### config.mk
export PLATFORM = asap7
export DESIGN_NAME = pipe_ctrl
export DESIGN_NICKNAME = d
export VERILOG_FILES = /design/src/rtl/pipe_ctrl_pkg.sv /design/src/rtl/pipe_ctrl_sat_cnt.sv /design/src/rtl/pipe_ctrl.sv
export SDC_FILE = /design/constraint.sdc
export NUM_CORES = 1
export LEC_CHECK = 0
export ABC_AREA = 1
export CORE_AREA = 2.5 2.5 15.5 9.3
export CORNER = TC
export CTS_CLUSTER_SIZE = 28
export DETAILED_ROUTE_END_ITERATION = 8
export DIE_AREA = 0 0 18 11.8
export DONT_BUFFER_PORTS = 1
export GPL_TIMING_DRIVEN = 0
export PLACE_DENSITY_LB_ADDON = 0.2
export SYNTH_ARGS = -nofsm -noshare
export SYNTH_HDL_FRONTEND = slang
export SYNTH_HIERARCHICAL = 1
export SYNTH_MINIMUM_KEEP_SIZE = 0
export SYNTH_SLANG_ARGS = --single-unit
### constraint.sdc
# times in ps, capacitances in fF
create_clock -name cpu_clk -period 510 [get_ports cpu_clk]
set_input_delay 51 -clock cpu_clk [delete_from_list [all_inputs] [get_ports cpu_clk]]
set_output_delay 51 -clock cpu_clk [all_outputs]
set_load 5 [all_outputs]
### src/rtl/pipe_ctrl_pkg.sv
// Shared types for the pipeline stall/flush controller.
package pipe_ctrl_pkg;

    typedef enum logic [0:0] {
        PC_RUN   = 1'b0,
        PC_FLUSH = 1'b1
    } pc_state_e;

endpackage

### src/rtl/pipe_ctrl_sat_cnt.sv
// Saturating up-counter with synchronous reset and clear; clear beats increment.
module sat_cnt #(
    parameter int unsigned W = 8
) (
    input  logic         clk,
    input  logic         rst,
    input  logic         clr,
    input  logic         inc,
    output logic [W-1:0] q
);

    logic [W-1:0] cnt_q;
    logic [W-1:0] cnt_d;

    always_comb begin
        cnt_d = cnt_q;
        if (clr)
            cnt_d = '0;
        else if (inc && (cnt_q != '1))
            cnt_d = cnt_q + W'(1);
    end

    always_ff @(posedge clk) begin
        if (rst)
            cnt_q <= '0;
        else
            cnt_q <= cnt_d;
    end

    assign q = cnt_q;

endmodule

### src/rtl/pipe_ctrl.sv
// Pipeline stall/flush controller: merges stall and flush requests with a stall watchdog
// into per-stage hold/bubble vectors, plus a saturating stall-cycle counter.
module pipe_ctrl
    import pipe_ctrl_pkg::*;
#(
    parameter int unsigned NSTAGE        = 5,
    parameter int unsigned FLUSH_LEN     = 2,
    parameter int unsigned STALL_TIMEOUT = 64,
    parameter int unsigned CNT_W         = 32
) (
    input  logic                      cpu_clk,
    input  logic                      cpu_rst,
    input  logic [NSTAGE-1:0]         stallreq,
    input  logic                      flush_req,
    input  logic [$clog2(NSTAGE)-1:0] flush_stage,
    input  logic                      perf_clr,
    output logic [NSTAGE-1:0]         stall,
    output logic [NSTAGE-1:0]         flush,
    output logic                      timeout,
    output logic [CNT_W-1:0]          stall_cycles
);

    localparam int unsigned SW  = $clog2(NSTAGE);
    localparam int unsigned FCW = $clog2(FLUSH_LEN + 1);
    localparam int unsigned WDW = (STALL_TIMEOUT == 0) ? 1 : $clog2(STALL_TIMEOUT + 1);

    localparam logic [SW-1:0]  LAST_STG  = SW'(NSTAGE - 1);
    localparam logic [FCW-1:0] FL_FULL   = FCW'(FLUSH_LEN);
    localparam logic [FCW-1:0] FL_RELOAD = FCW'(FLUSH_LEN - 1);
    localparam logic [WDW-1:0] WD_LIMIT  = (STALL_TIMEOUT == 0) ? '0 : WDW'(STALL_TIMEOUT - 1);

    function automatic logic [SW-1:0] hi_idx(input logic [NSTAGE-1:0] v);
        logic [SW-1:0] idx;
        idx = '0;
        for (int unsigned i = 0; i < NSTAGE; i++)
            if (v[i]) idx = SW'(i);
        return idx;
    endfunction

    function automatic logic [NSTAGE-1:0] therm(input logic [SW-1:0] hi);
        logic [NSTAGE-1:0] m;
        m = '0;
        for (int unsigned i = 0; i < NSTAGE; i++)
            m[i] = (SW'(i) <= hi);
        return m;
    endfunction

    pc_state_e         state_q, state_d;
    logic [SW-1:0]     fl_stage_q, fl_stage_d;
    logic [FCW-1:0]    fl_cnt_q, fl_cnt_d;
    logic              timeout_q, timeout_d;

    logic [SW-1:0]     fs_clamp;
    logic [SW-1:0]     merged_stg;
    logic [NSTAGE-1:0] stall_c;
    logic [NSTAGE-1:0] flush_c;
    logic [WDW-1:0]    wd_q;
    logic              wd_fire;

    assign fs_clamp = (32'(flush_stage) >= NSTAGE) ? LAST_STG : flush_stage;

    // Threshold keys on the raw request so a same-cycle flush_req cannot mask the watchdog.
    assign wd_fire = (STALL_TIMEOUT != 0) && (state_q == PC_RUN) &&
                     (|stallreq) && (wd_q == WD_LIMIT);

    always_comb begin
        state_d    = state_q;
        fl_stage_d = fl_stage_q;
        fl_cnt_d   = fl_cnt_q;
        timeout_d  = 1'b0;
        stall_c    = '0;
        flush_c    = '0;
        merged_stg = fl_stage_q;

        case (state_q)
            PC_RUN: begin
                if (flush_req) begin
                    flush_c = therm(fs_clamp);
                    if (FLUSH_LEN > 1) begin
                        state_d    = PC_FLUSH;
                        fl_stage_d = fs_clamp;
                        fl_cnt_d   = FL_RELOAD;
                    end
                end else if (|stallreq) begin
                    stall_c = therm(hi_idx(stallreq));
                    flush_c = {stall_c[NSTAGE-2:0], 1'b0} & ~stall_c;
                end
                if (wd_fire) begin
                    state_d    = PC_FLUSH;
                    fl_stage_d = LAST_STG;
                    fl_cnt_d   = FL_FULL;
                    timeout_d  = 1'b1;
                end
            end
            PC_FLUSH: begin
                if (flush_req && (fs_clamp > fl_stage_q))
                    merged_stg = fs_clamp;
                flush_c    = therm(merged_stg);
                fl_stage_d = merged_stg;
                if (flush_req && (FLUSH_LEN > 1))
                    fl_cnt_d = FL_RELOAD;
                else if (fl_cnt_q <= FCW'(1))
                    state_d = PC_RUN;
                else
                    fl_cnt_d = fl_cnt_q - FCW'(1);
            end
            default: state_d = PC_RUN;
        endcase
    end

    always_ff @(posedge cpu_clk) begin
        if (cpu_rst) begin
            state_q    <= PC_RUN;
            fl_stage_q <= '0;
            fl_cnt_q   <= '0;
            timeout_q  <= 1'b0;
        end else begin
            state_q    <= state_d;
            fl_stage_q <= fl_stage_d;
            fl_cnt_q   <= fl_cnt_d;
            timeout_q  <= timeout_d;
        end
    end

    sat_cnt #(.W(WDW)) u_wd_cnt (
        .clk (cpu_clk),
        .rst (cpu_rst),
        .clr (~|stall_c),
        .inc (|stall_c),
        .q   (wd_q)
    );

    sat_cnt #(.W(CNT_W)) u_stall_cnt (
        .clk (cpu_clk),
        .rst (cpu_rst),
        .clr (perf_clr),
        .inc (|stall_c),
        .q   (stall_cycles)
    );

    assign stall   = stall_c;
    assign flush   = flush_c;
    assign timeout = timeout_q;

endmodule

# ---- Yosys cells after proc, flatten, opt, wreduce, memory -nomap -nowiden
# Index checks and enable logic that the tools add are counted.
dict set report totals {
  in_bits 12
  reg_bits 46
}
dict set report classes {
  magnitude_cmp 15
  reduce_logical 11
  add_sub_neg 3
  muxes 30
  n_bitwise 4
  n_eq_ne 5
}
# op count
set ops {}
lappend ops {{$mux W3} 11}
lappend ops {{$add A32 B1 Y32 const B} 1}
lappend ops {{$ne A32 B32 Y1 const B} 1}
lappend ops {{$mux W5} 5}
lappend ops {{$le A2 B3 Y1 const A} 6}
lappend ops {{$pmux W5 S2} 1}
lappend ops {{$reduce_or A5 Y1} 2}
lappend ops {{$le A1 B3 Y1 const A} 3}
lappend ops {{$le A3 B3 Y1 const A} 3}
lappend ops {{$mux W2} 4}
lappend ops {{$add A7 B1 Y7 const B} 1}
lappend ops {{$eq A7 B6 Y1 const B} 1}
lappend ops {{$ne A7 B7 Y1 const B} 1}
lappend ops {{$mux W1} 6}
lappend ops {{$ne A3 B3 Y1 const B} 2}
lappend ops {{$pmux W3 S2} 1}
lappend ops {{$reduce_or A2 Y1} 3}
lappend ops {{$and A5 B5 Y5} 1}
lappend ops {{$logic_and A1 B1 Y1} 5}
lappend ops {{$not A5 Y5} 1}
lappend ops {{$pmux W2 S2} 1}
lappend ops {{$ge A3 B3 Y1 const B} 1}
lappend ops {{$gt A3 B3 Y1} 1}
lappend ops {{$le A2 B1 Y1 const B} 1}
lappend ops {{other kinds (4)} 5}

# ---- Longest topological paths before layout
# Gate-level depths: netlist (run 1).
dict set report depth {
  depth_word 14
  mapped_depth 12
}

# ---- Modules after synthesis
# Netlist (run 1), hierarchy kept.
# module area_each_um2 n_inst seq_area_each_um2 cells_each
set by_module_without_submodules {}
lappend by_module_without_submodules {{sat_cnt at u_stall_cnt} 38.331 1 9.331 344}
lappend by_module_without_submodules {pipe_ctrl 12.087 1 2.041 115}
lappend by_module_without_submodules {{sat_cnt at u_wd_cnt} 6.284 1 2.041 49}

# ---- Worst setup path before layout (run 1)
# No wires, ideal clock.
dict set report synth_path {
  path_kind {input port to flip-flop}
  from {in stallreq[4]}
  to {reg u_stall_cnt.cnt_q[20] (netlist: u_stall_cnt/q[20])}
  n_path_buf 2
  setup_time_ps 21.5
  required_time_ps 488.5
  setup_slack_ps 165.1
  stages 11
  t_arrival_ps 323.4
  cell_sequence {NOR2x2 NAND2x2 NOR2x2 NAND2x2 AND2x2 BUFx2 INVx2 AOI21x1 BUFx6f OAI21x1 AOI21x1}
}
# element line
set synth_rtl {}
lappend synth_rtl {{start: declaration} pipe_ctrl.sv:13} ;# input logic [NSTAGE-1:0] stallreq,
lappend synth_rtl {{$reduce_or A5 Y1} pipe_ctrl.sv:84} ;# end else if (|stallreq) begin
lappend synth_rtl {{$mux W5} pipe_ctrl.sv:84}
lappend synth_rtl {{$mux W5} pipe_ctrl.sv:77} ;# if (flush_req) begin
lappend synth_rtl {{$mux W5} pipe_ctrl.sv:75} ;# case (state_q)
lappend synth_rtl {{net stall[0]} pipe_ctrl.sv:17} ;# output logic [NSTAGE-1:0] stall,
lappend synth_rtl {{$reduce_or A5 Y1} pipe_ctrl.sv:137} ;# .inc (|stall_c),
lappend synth_rtl {{$logic_and A1 B1 Y1} pipe_ctrl_sat_cnt.sv:19} ;# else if (inc && (cnt_q != '1))
lappend synth_rtl {{end signal: assignment} pipe_ctrl_sat_cnt.sv:27} ;# cnt_q <= cnt_d;
lappend synth_rtl {{end: declaration} pipe_ctrl_sat_cnt.sv:12} ;# logic [W-1:0] cnt_q;
# The timed path passes the listed nets, and every way through them passes these cells. The select of a mux whose other input is x is not followed.
# A chain may end at the register's enable or synchronous reset.

# ---- Worst setup path in the final report (run 1)
dict set report layout_path {
  from {reg state_q}
  to {reg u_stall_cnt.cnt_q[16] (netlist: u_stall_cnt/q[16])}
}
dict set report layout_between {
  elab_chain_cells 3
}
# element line
set layout_lines {}
lappend layout_lines {{start: declaration} pipe_ctrl.sv:48} ;# pc_state_e state_q, state_d;
lappend layout_lines {{start signal: assignment} pipe_ctrl.sv:118} ;# state_q <= state_d;
lappend layout_lines {{$mux W5} pipe_ctrl.sv:75}
lappend layout_lines {{net stall[0]} pipe_ctrl.sv:17}
lappend layout_lines {{$reduce_or A5 Y1} pipe_ctrl.sv:137}
lappend layout_lines {{$logic_and A1 B1 Y1} pipe_ctrl_sat_cnt.sv:19}
# The timed path passes the listed nets, and every way through them passes these cells.

==> metrics.yaml, run 1 <==
ys_dominant_reg_cell: "DFFHQNx1"
firstDrtPassIters: 2
synth_seq_cells: 46
fin_cells: 564
tns_ps: 0
cpPeakStageDelay_ps: 62
crit_path_max_fanout: 9
r2r-start: "state_q$_SDFF_PP0_"
htree_levels: 2
rr_worst_depth: 10
worstSetupStartpointType: "register"
grt_pass1_vias: 3727
yosysWarnings: 34
critPathKind: "reg -> reg"
r2r_end: "u_stall_cnt/q[16]$_SDFFE_PP0P_"
cts-buffers-inserted: 5
clock_tree.buffer_depth: 2
postCtsSetupRepairBufs: 0
drt-initial-drc-count: 54
slowest_stage: "DFFHQNx1"
syn_area_um2: 56.70
synth_cells: 508
relSlewSlack_pct: 70.15
worstPathRequired_ps: 557
cts_hold_buf: 0
cts_tree: "done"
netlist-cell-type-count: 30
hold_path_class: "in -> reg"
slew_viol_final: 0
async_flop_share_pct: 0
gp_congestion: 0.5376
crit_path_end_kind: "register"
fin_skew_ps: 4.445
area_delta_synth_final_pct: 4.216
vias_per_cell: 7.062
dp_hpwl_um: 954.1
port_buffers: 0
start_util_pct: 67.52
final_common_cell: "NOR2x1"
grt-ovfl-total: 0
finalWirelength_um: 1154
die_w_um: 18
fill_cells: 499
dp.cells: 556
status: "completed"
worstPathCellList: "INVx1 > NOR2x1 > AND2x2 > BUFx2 > INVx2 > NOR2x1 > NAND2x1 > NOR2x1 > AO21x1 > NOR2x1"
fp.dieH_um: 11.80
crit_path_frequent_cell: "NOR2x1"
drive_above_1_share_pct: 16.86
final_area_um2: 59.09
arrival_ps: 431
cts.clk_slew.worst_paths_ps: 29
period_minus_slack_ps: 383.4
grt_max_degree: 15
track_usage_pct: 6.648
avgSynthCellArea_um2: 0.1116
leakagePower_nw: 45.73
min_to: "u_wd_cnt/q[0]$_SDFFE_PP0P_"
cts_sinks: 46
wl_per_cell_um: 2.046
hold_viol_final: 0
power_density_nw_per_um2: 3623
holdPathStages: 3
placed_area_um2: 58.10
clk_latency_ps: 59
antennaDiodeCount: 0
min_from: "cpu_rst"
ctsResizeCount: 0
cts_root_buffer: "BUFx4"
maxCapViolations: 0
rows: 24
synth-seq-area-share_pct: 23.66
regToRegSetupSlack_ps: 127
rsz0062_at_grt: "false"
core_region_area_um2: 83.98
setup_viol: 0
syn_nets: 520
grt_pass1_wl_um: 1818
max_slew.worst_pin.slew_ps: 95.52
seqCellArea_um2: 13.41
num_vias: 3983
multi_input_area_um2: 38.33
clock.fmax_mhz: 2608
pin_count: 55
mostFrequentLayoutCells: "NOR2x1 (87), INVx1 (76), NAND2x1 (69), OAI21x1 (49), AOI21x1 (49)"
drc: 0
ant_nets: 0
final_util_pct: 70.36
fin_nets: 527
vdd_drop_max_uv: 1268
finalCritPeriodShare_pct: 75.18
die_area_um2: 212.4
## metal layers
metal / global-route usage [%] / vias to the layer above / wire length, um
M1: - / 1617 / -
M2: 14.30 / 2096 / 430
M3: 13.31 / 236 / 547
M4: 3.628 / 34 / 157
M5: 0.8374 / 0 / 19
M6: 0 / 0 / 0
M7: 0 / - / 0
## report_power, final
group / switching, mW / leakage [nW] / internal, mW
clock: 0.0368 / 1.29 / 0.0350
sequential: 0.00136 / 10.1 / 0.107
combinational: 0.0241 / 34.3 / 0.00960
total: 0.0623 / 45.7 / 0.152
## worst max-delay path: cells and delay by family, from the launching register on
| family | cells | cell delay, ps |
|---|---|---|
| compound gates | 1 | 28 |
| simple gates | 6 | 166 |
| buf+inv | 3 | 112 |
| flops | 1 | 62 |
## through the flow
step	setup WS, ps	power [mW]	hold slack [ps]
6_report	126.6	0.2141	6.661
4_1_cts	123.6	0.2147	6.828
5_1_grt	104.1	0.2198	5.289
3_3_place_gp	124.0	0.1468	56.00
2_1_floorplan	165.1	0.1436	54.82
3_5_place_dp	123.7	0.1470	57.17
## registers in the layout (all words and copies together), names as in the netlist
signal	count
u_wd_cnt/q	7
timeout	1
fl_stage_q	3
u_stall_cnt/q	32
state_q	1
fl_cnt_q	2
## cells in the mapped netlist (all sizes together) (2+ instances only)
cell type / instances / area share (%)
NOR3: 11 / 3.1
NAND2: 77 / 13
OR4: 2 / 0.36
OR3: 3 / 0.46
NAND3: 5 / 1.4
XOR2: 6 / 1.7
INV: 82 / 6.6
BUF: 14 / 2.2
AND4: 3 / 0.54
AND2: 22 / 3.5
DFFHQN: 46 / 24
OAI21: 49 / 10
AO21: 12 / 1.9
AOI21: 49 / 10
OA21: 11 / 2.0
AND3: 12 / 1.9
NOR2: 98 / 16
AOI211: 2 / 0.62
## worst max path at each step
stage                       start                             end  slack (ps)
3_3_place_gp   state_q$_SDFF_PP0_  u_stall_cnt/q[16]$_SDFFE_PP0P_         124
4_1_cts        state_q$_SDFF_PP0_  u_stall_cnt/q[16]$_SDFFE_PP0P_         124
5_1_grt        state_q$_SDFF_PP0_  u_stall_cnt/q[16]$_SDFFE_PP0P_         104
2_1_floorplan         stallreq[4]  u_stall_cnt/q[20]$_SDFFE_PP0P_         165
6_report       state_q$_SDFF_PP0_  u_stall_cnt/q[16]$_SDFFE_PP0P_         127
3_5_place_dp   state_q$_SDFF_PP0_  u_stall_cnt/q[16]$_SDFFE_PP0P_         124
## final cells by class
class                           count  area share (%)
Multi-Input combinational cell    366           64.87
Buffer                             14           2.097
Clock inverter                      1          0.1234
Inverter                           82           6.292
Sequential cell                    46           22.70
Clock buffer                        7           1.554
Tap cell                           48           2.369
## cells by family (layout without fill, tap and decap cells)
family                    after synthesis  after routing  synth area share (%)
and+or+nand+nor                       234            234                 40.40
xor gates and xnor gates                6              6                 1.697
DFF                                    46             46                 23.66
AOI/OAI and AO/OA                     126            126                 25.51
buffers and inverters                  96            104                 8.743
Power figures use the tool's default switching activity.
==> run 2, diff against run 1 <==
- CORE_AREA: 2.5 2.5 15.5 9.3 -> 2.5 2.5 16.6 9.8
- DIE_AREA: 0 0 18 11.8 -> 0 0 19.1 12.3
- clock period: 510 -> 323 ps (I/O delays scaled with it)
==> metrics.yaml, run 2 (same netlist as run 1, synthesis figures left out) <==
wl_m2_um: 474  # was 430 um
cts_tree: "done"  # unchanged
placed_area_um2: 58.29  # was 58.10 um^2
firstDrtPassIters: 4  # was 2
crit_path_max_fanout: 10  # was 9
fin_cells: 589  # was 564
start_util_pct: 57.53  # was 67.52%
relSlewSlack_pct: 71.28  # was 70.15%
total_power_mw: 0.3165  # was 0.2141 mW
vdd_drop_max_uv: 1734  # was 1268 uV
rsz0062_at_grt: "true"  # was false
rows: 26  # was 24
arrival_ps: 362  # was 431 ps
antennaDiodeCount: 0  # unchanged
final_area_um2: 61.06  # was 59.09 um^2
fp.dieH_um: 12.30  # was 11.80 um
hold_viol_final: 0  # unchanged
dp_hpwl_um: 979.4  # was 954.1 um
maxCapViolations: 0  # unchanged
wl_m3_um: 595  # was 547 um
die_w_um: 19.10  # was 18 um
drc: 0  # unchanged
clk_latency_ps: 58  # was 59 ps
cts.clk_slew.worst_paths_ps: 27  # was 29 ps
period_minus_slack_ps: 314.7  # was 383.4 ps
r2r_end: "u_stall_cnt/q[23]$_SDFFE_PP0P_"  # was u_stall_cnt/q[16]$_SDFFE_PP0P_
cts_sinks: 46  # unchanged
drive_above_1_share_pct: 21.42  # was 16.86%
vias_per_cell: 6.895  # was 7.062
status: "completed"  # unchanged
area_delta_synth_final_pct: 7.688  # was 4.216%
fill_cells: 614  # was 499
critPathKind: "reg -> reg"  # unchanged
setup_viol: 0  # unchanged
clock.fmax_mhz: 3178  # was 2608 MHz
clock_tree.buffer_depth: 2  # unchanged
track_usage_pct: 6.250  # was 6.648%
routed-wl-m4_um: 116  # was 157 um
cts-buffers-inserted: 5  # unchanged
worst_hold_slack_ps: 2.136  # was 6.661 ps
seqCellArea_um2: 13.46  # was 13.41 um^2
rr_worst_depth: 9  # was 10
largest_reg_flops: 32  # unchanged
num_vias: 4061  # was 3983
leakagePower_nw: 49.47  # was 45.73 nW
crit_path_start: "u_stall_cnt/q[20]$_SDFFE_PP0P_"  # was state_q$_SDFF_PP0_
crit_path_end_kind: "register"  # unchanged
worstSetupStartpointType: "register"  # unchanged
multi_input_area_um2: 38.51  # was 38.33 um^2
hold_path_class: "in -> reg"  # unchanged
fin_nets: 549  # was 527
fin_skew_ps: 3.963  # was 4.445 ps
worstPathRequired_ps: 370  # was 557 ps
max_slew.worst_pin.slew_ps: 91.89  # was 95.52 ps
grt_pass1_wl_um: 1896  # was 1818 um
dp.cells: 560  # was 556
cts_root_buffer: "BUFx4"  # unchanged
htree_levels: 2  # unchanged
pin_count: 55  # unchanged
drt-initial-drc-count: 76  # was 54
gp_congestion: 0.5364  # was 0.5376
crit_end: "u_stall_cnt/q[23]$_SDFFE_PP0P_"  # was u_stall_cnt/q[16]$_SDFFE_PP0P_
regToRegSetupSlack_ps: 8  # was 127 ps
wl_per_cell_um: 2.071  # was 2.046 um
r2r-start: "u_stall_cnt/q[20]$_SDFFE_PP0P_"  # was state_q$_SDFF_PP0_
core_region_area_um2: 98.56  # was 83.98 um^2
final_common_cell: "NOR2x1"  # unchanged
grt_max_degree: 13  # was 15
die_area_um2: 234.9  # was 212.4 um^2
grt_pass1_vias: 3779  # was 3727
ant_nets: 0  # unchanged
finalWirelength_um: 1220  # was 1154 um
slew_viol_final: 0  # unchanged
power_density_nw_per_um2: 5184  # was 3623 nW/um^2
port_buffers: 0  # unchanged
finalCritPeriodShare_pct: 97.42  # was 75.18%
mostFrequentLayoutCells: "NOR2x1 (85), INVx1 (74), NAND2x1 (69), OAI21x1 (49), AOI21x1 (49)"  # was NOR2x1 (87), INVx1 (76), NAND2x1 (69), OAI21x1 (49), AOI21x1 (49)
grt-ovfl-total: 0  # unchanged
==> run 2: cell types whose count changed in the layout (fill, tap and decap cells not counted), sizes merged <==
cell  change
BUF      +22
INV       -1
==> run 2: area by class of cell <==
class	count	share of cell area (%)
Multi-Input combinational cell	366	63.06
Sequential cell	46	22.04
Inverter	82	6.184
Timing Repair Buffer	22	3.056
Tap cell	52	2.483
Buffer	14	2.101
Clock buffer	7	1.074
==> run 2: power by group <==
group / internal, mW / switching, mW
sequential: 0.169 / 0.00194
clock: 0.0344 / 0.0538
combinational: 0.0174 / 0.0398
total: 0.221 / 0.0955
==> run 2: metal layers <==
metal	vias up	global-route usage, %	part of all wire [%]
M7	-	0	0
M6	0	0	0
M5	0	1.185	2.8
M4	44	2.399	9.5
M3	183	12.98	49
M2	2174	13.44	39
M1	1660	-	-
==> run 2: worst min path at each step <==
| stage | slack (ps) | end | start | cells after the start |
|---|---|---|---|---|
| finish | 2 | fl_cnt_q[0]$_SDFFE_PP0P_ | stallreq[1] | 3 |
| CTS | 0.07 | fl_cnt_q[0]$_SDFFE_PP0P_ | stallreq[1] | 3 |
| global placement | 56 | fl_stage_q[1]$_SDFFE_PP0P_ | flush_stage[2] | 3 |
| floorplan | 52 | u_wd_cnt/q[0]$_SDFFE_PP0P_ | cpu_rst | 3 |
| global route | 0.7 | fl_cnt_q[0]$_SDFFE_PP0P_ | stallreq[1] | 3 |
| detailed placement | 56 | fl_stage_q[1]$_SDFFE_PP0P_ | flush_stage[2] | 3 |
==> run 2: what timing repair did <==
action,4_1_cts,5_1_grt
endpoints found under the hold margin,8,0
setup buffers,1,17
pin swaps,0,3
gates resized for setup,5,5
endpoints found under the setup margin,24,19
hold buffers,4,0
cloned,0,0
==> run 2: per-stage QoR <==
step / TNS (ps) / util, % / setup WS, ps
floorplan: 0 / - / 6.465
global route: -5.207 / 61.95 / -2.747
detailed placement: -354.7 / 59.14 / -34.06
global placement: -340.3 / 59.14 / -32.96
finish: 0 / 61.95 / 8.349
CTS: 0 / 60.33 / 0.8356
==> run 2: critical path, cell delays in order, from the launching register on <==
cell      delay (ps)
DFFHQNx1          73
NOR2x1            32
NAND2x1           25
NOR2x2            20
NAND2x1           24
INVx1             25
AOI21x1           35
BUFx6f            35
OAI21x1           15
AOI21x1           13
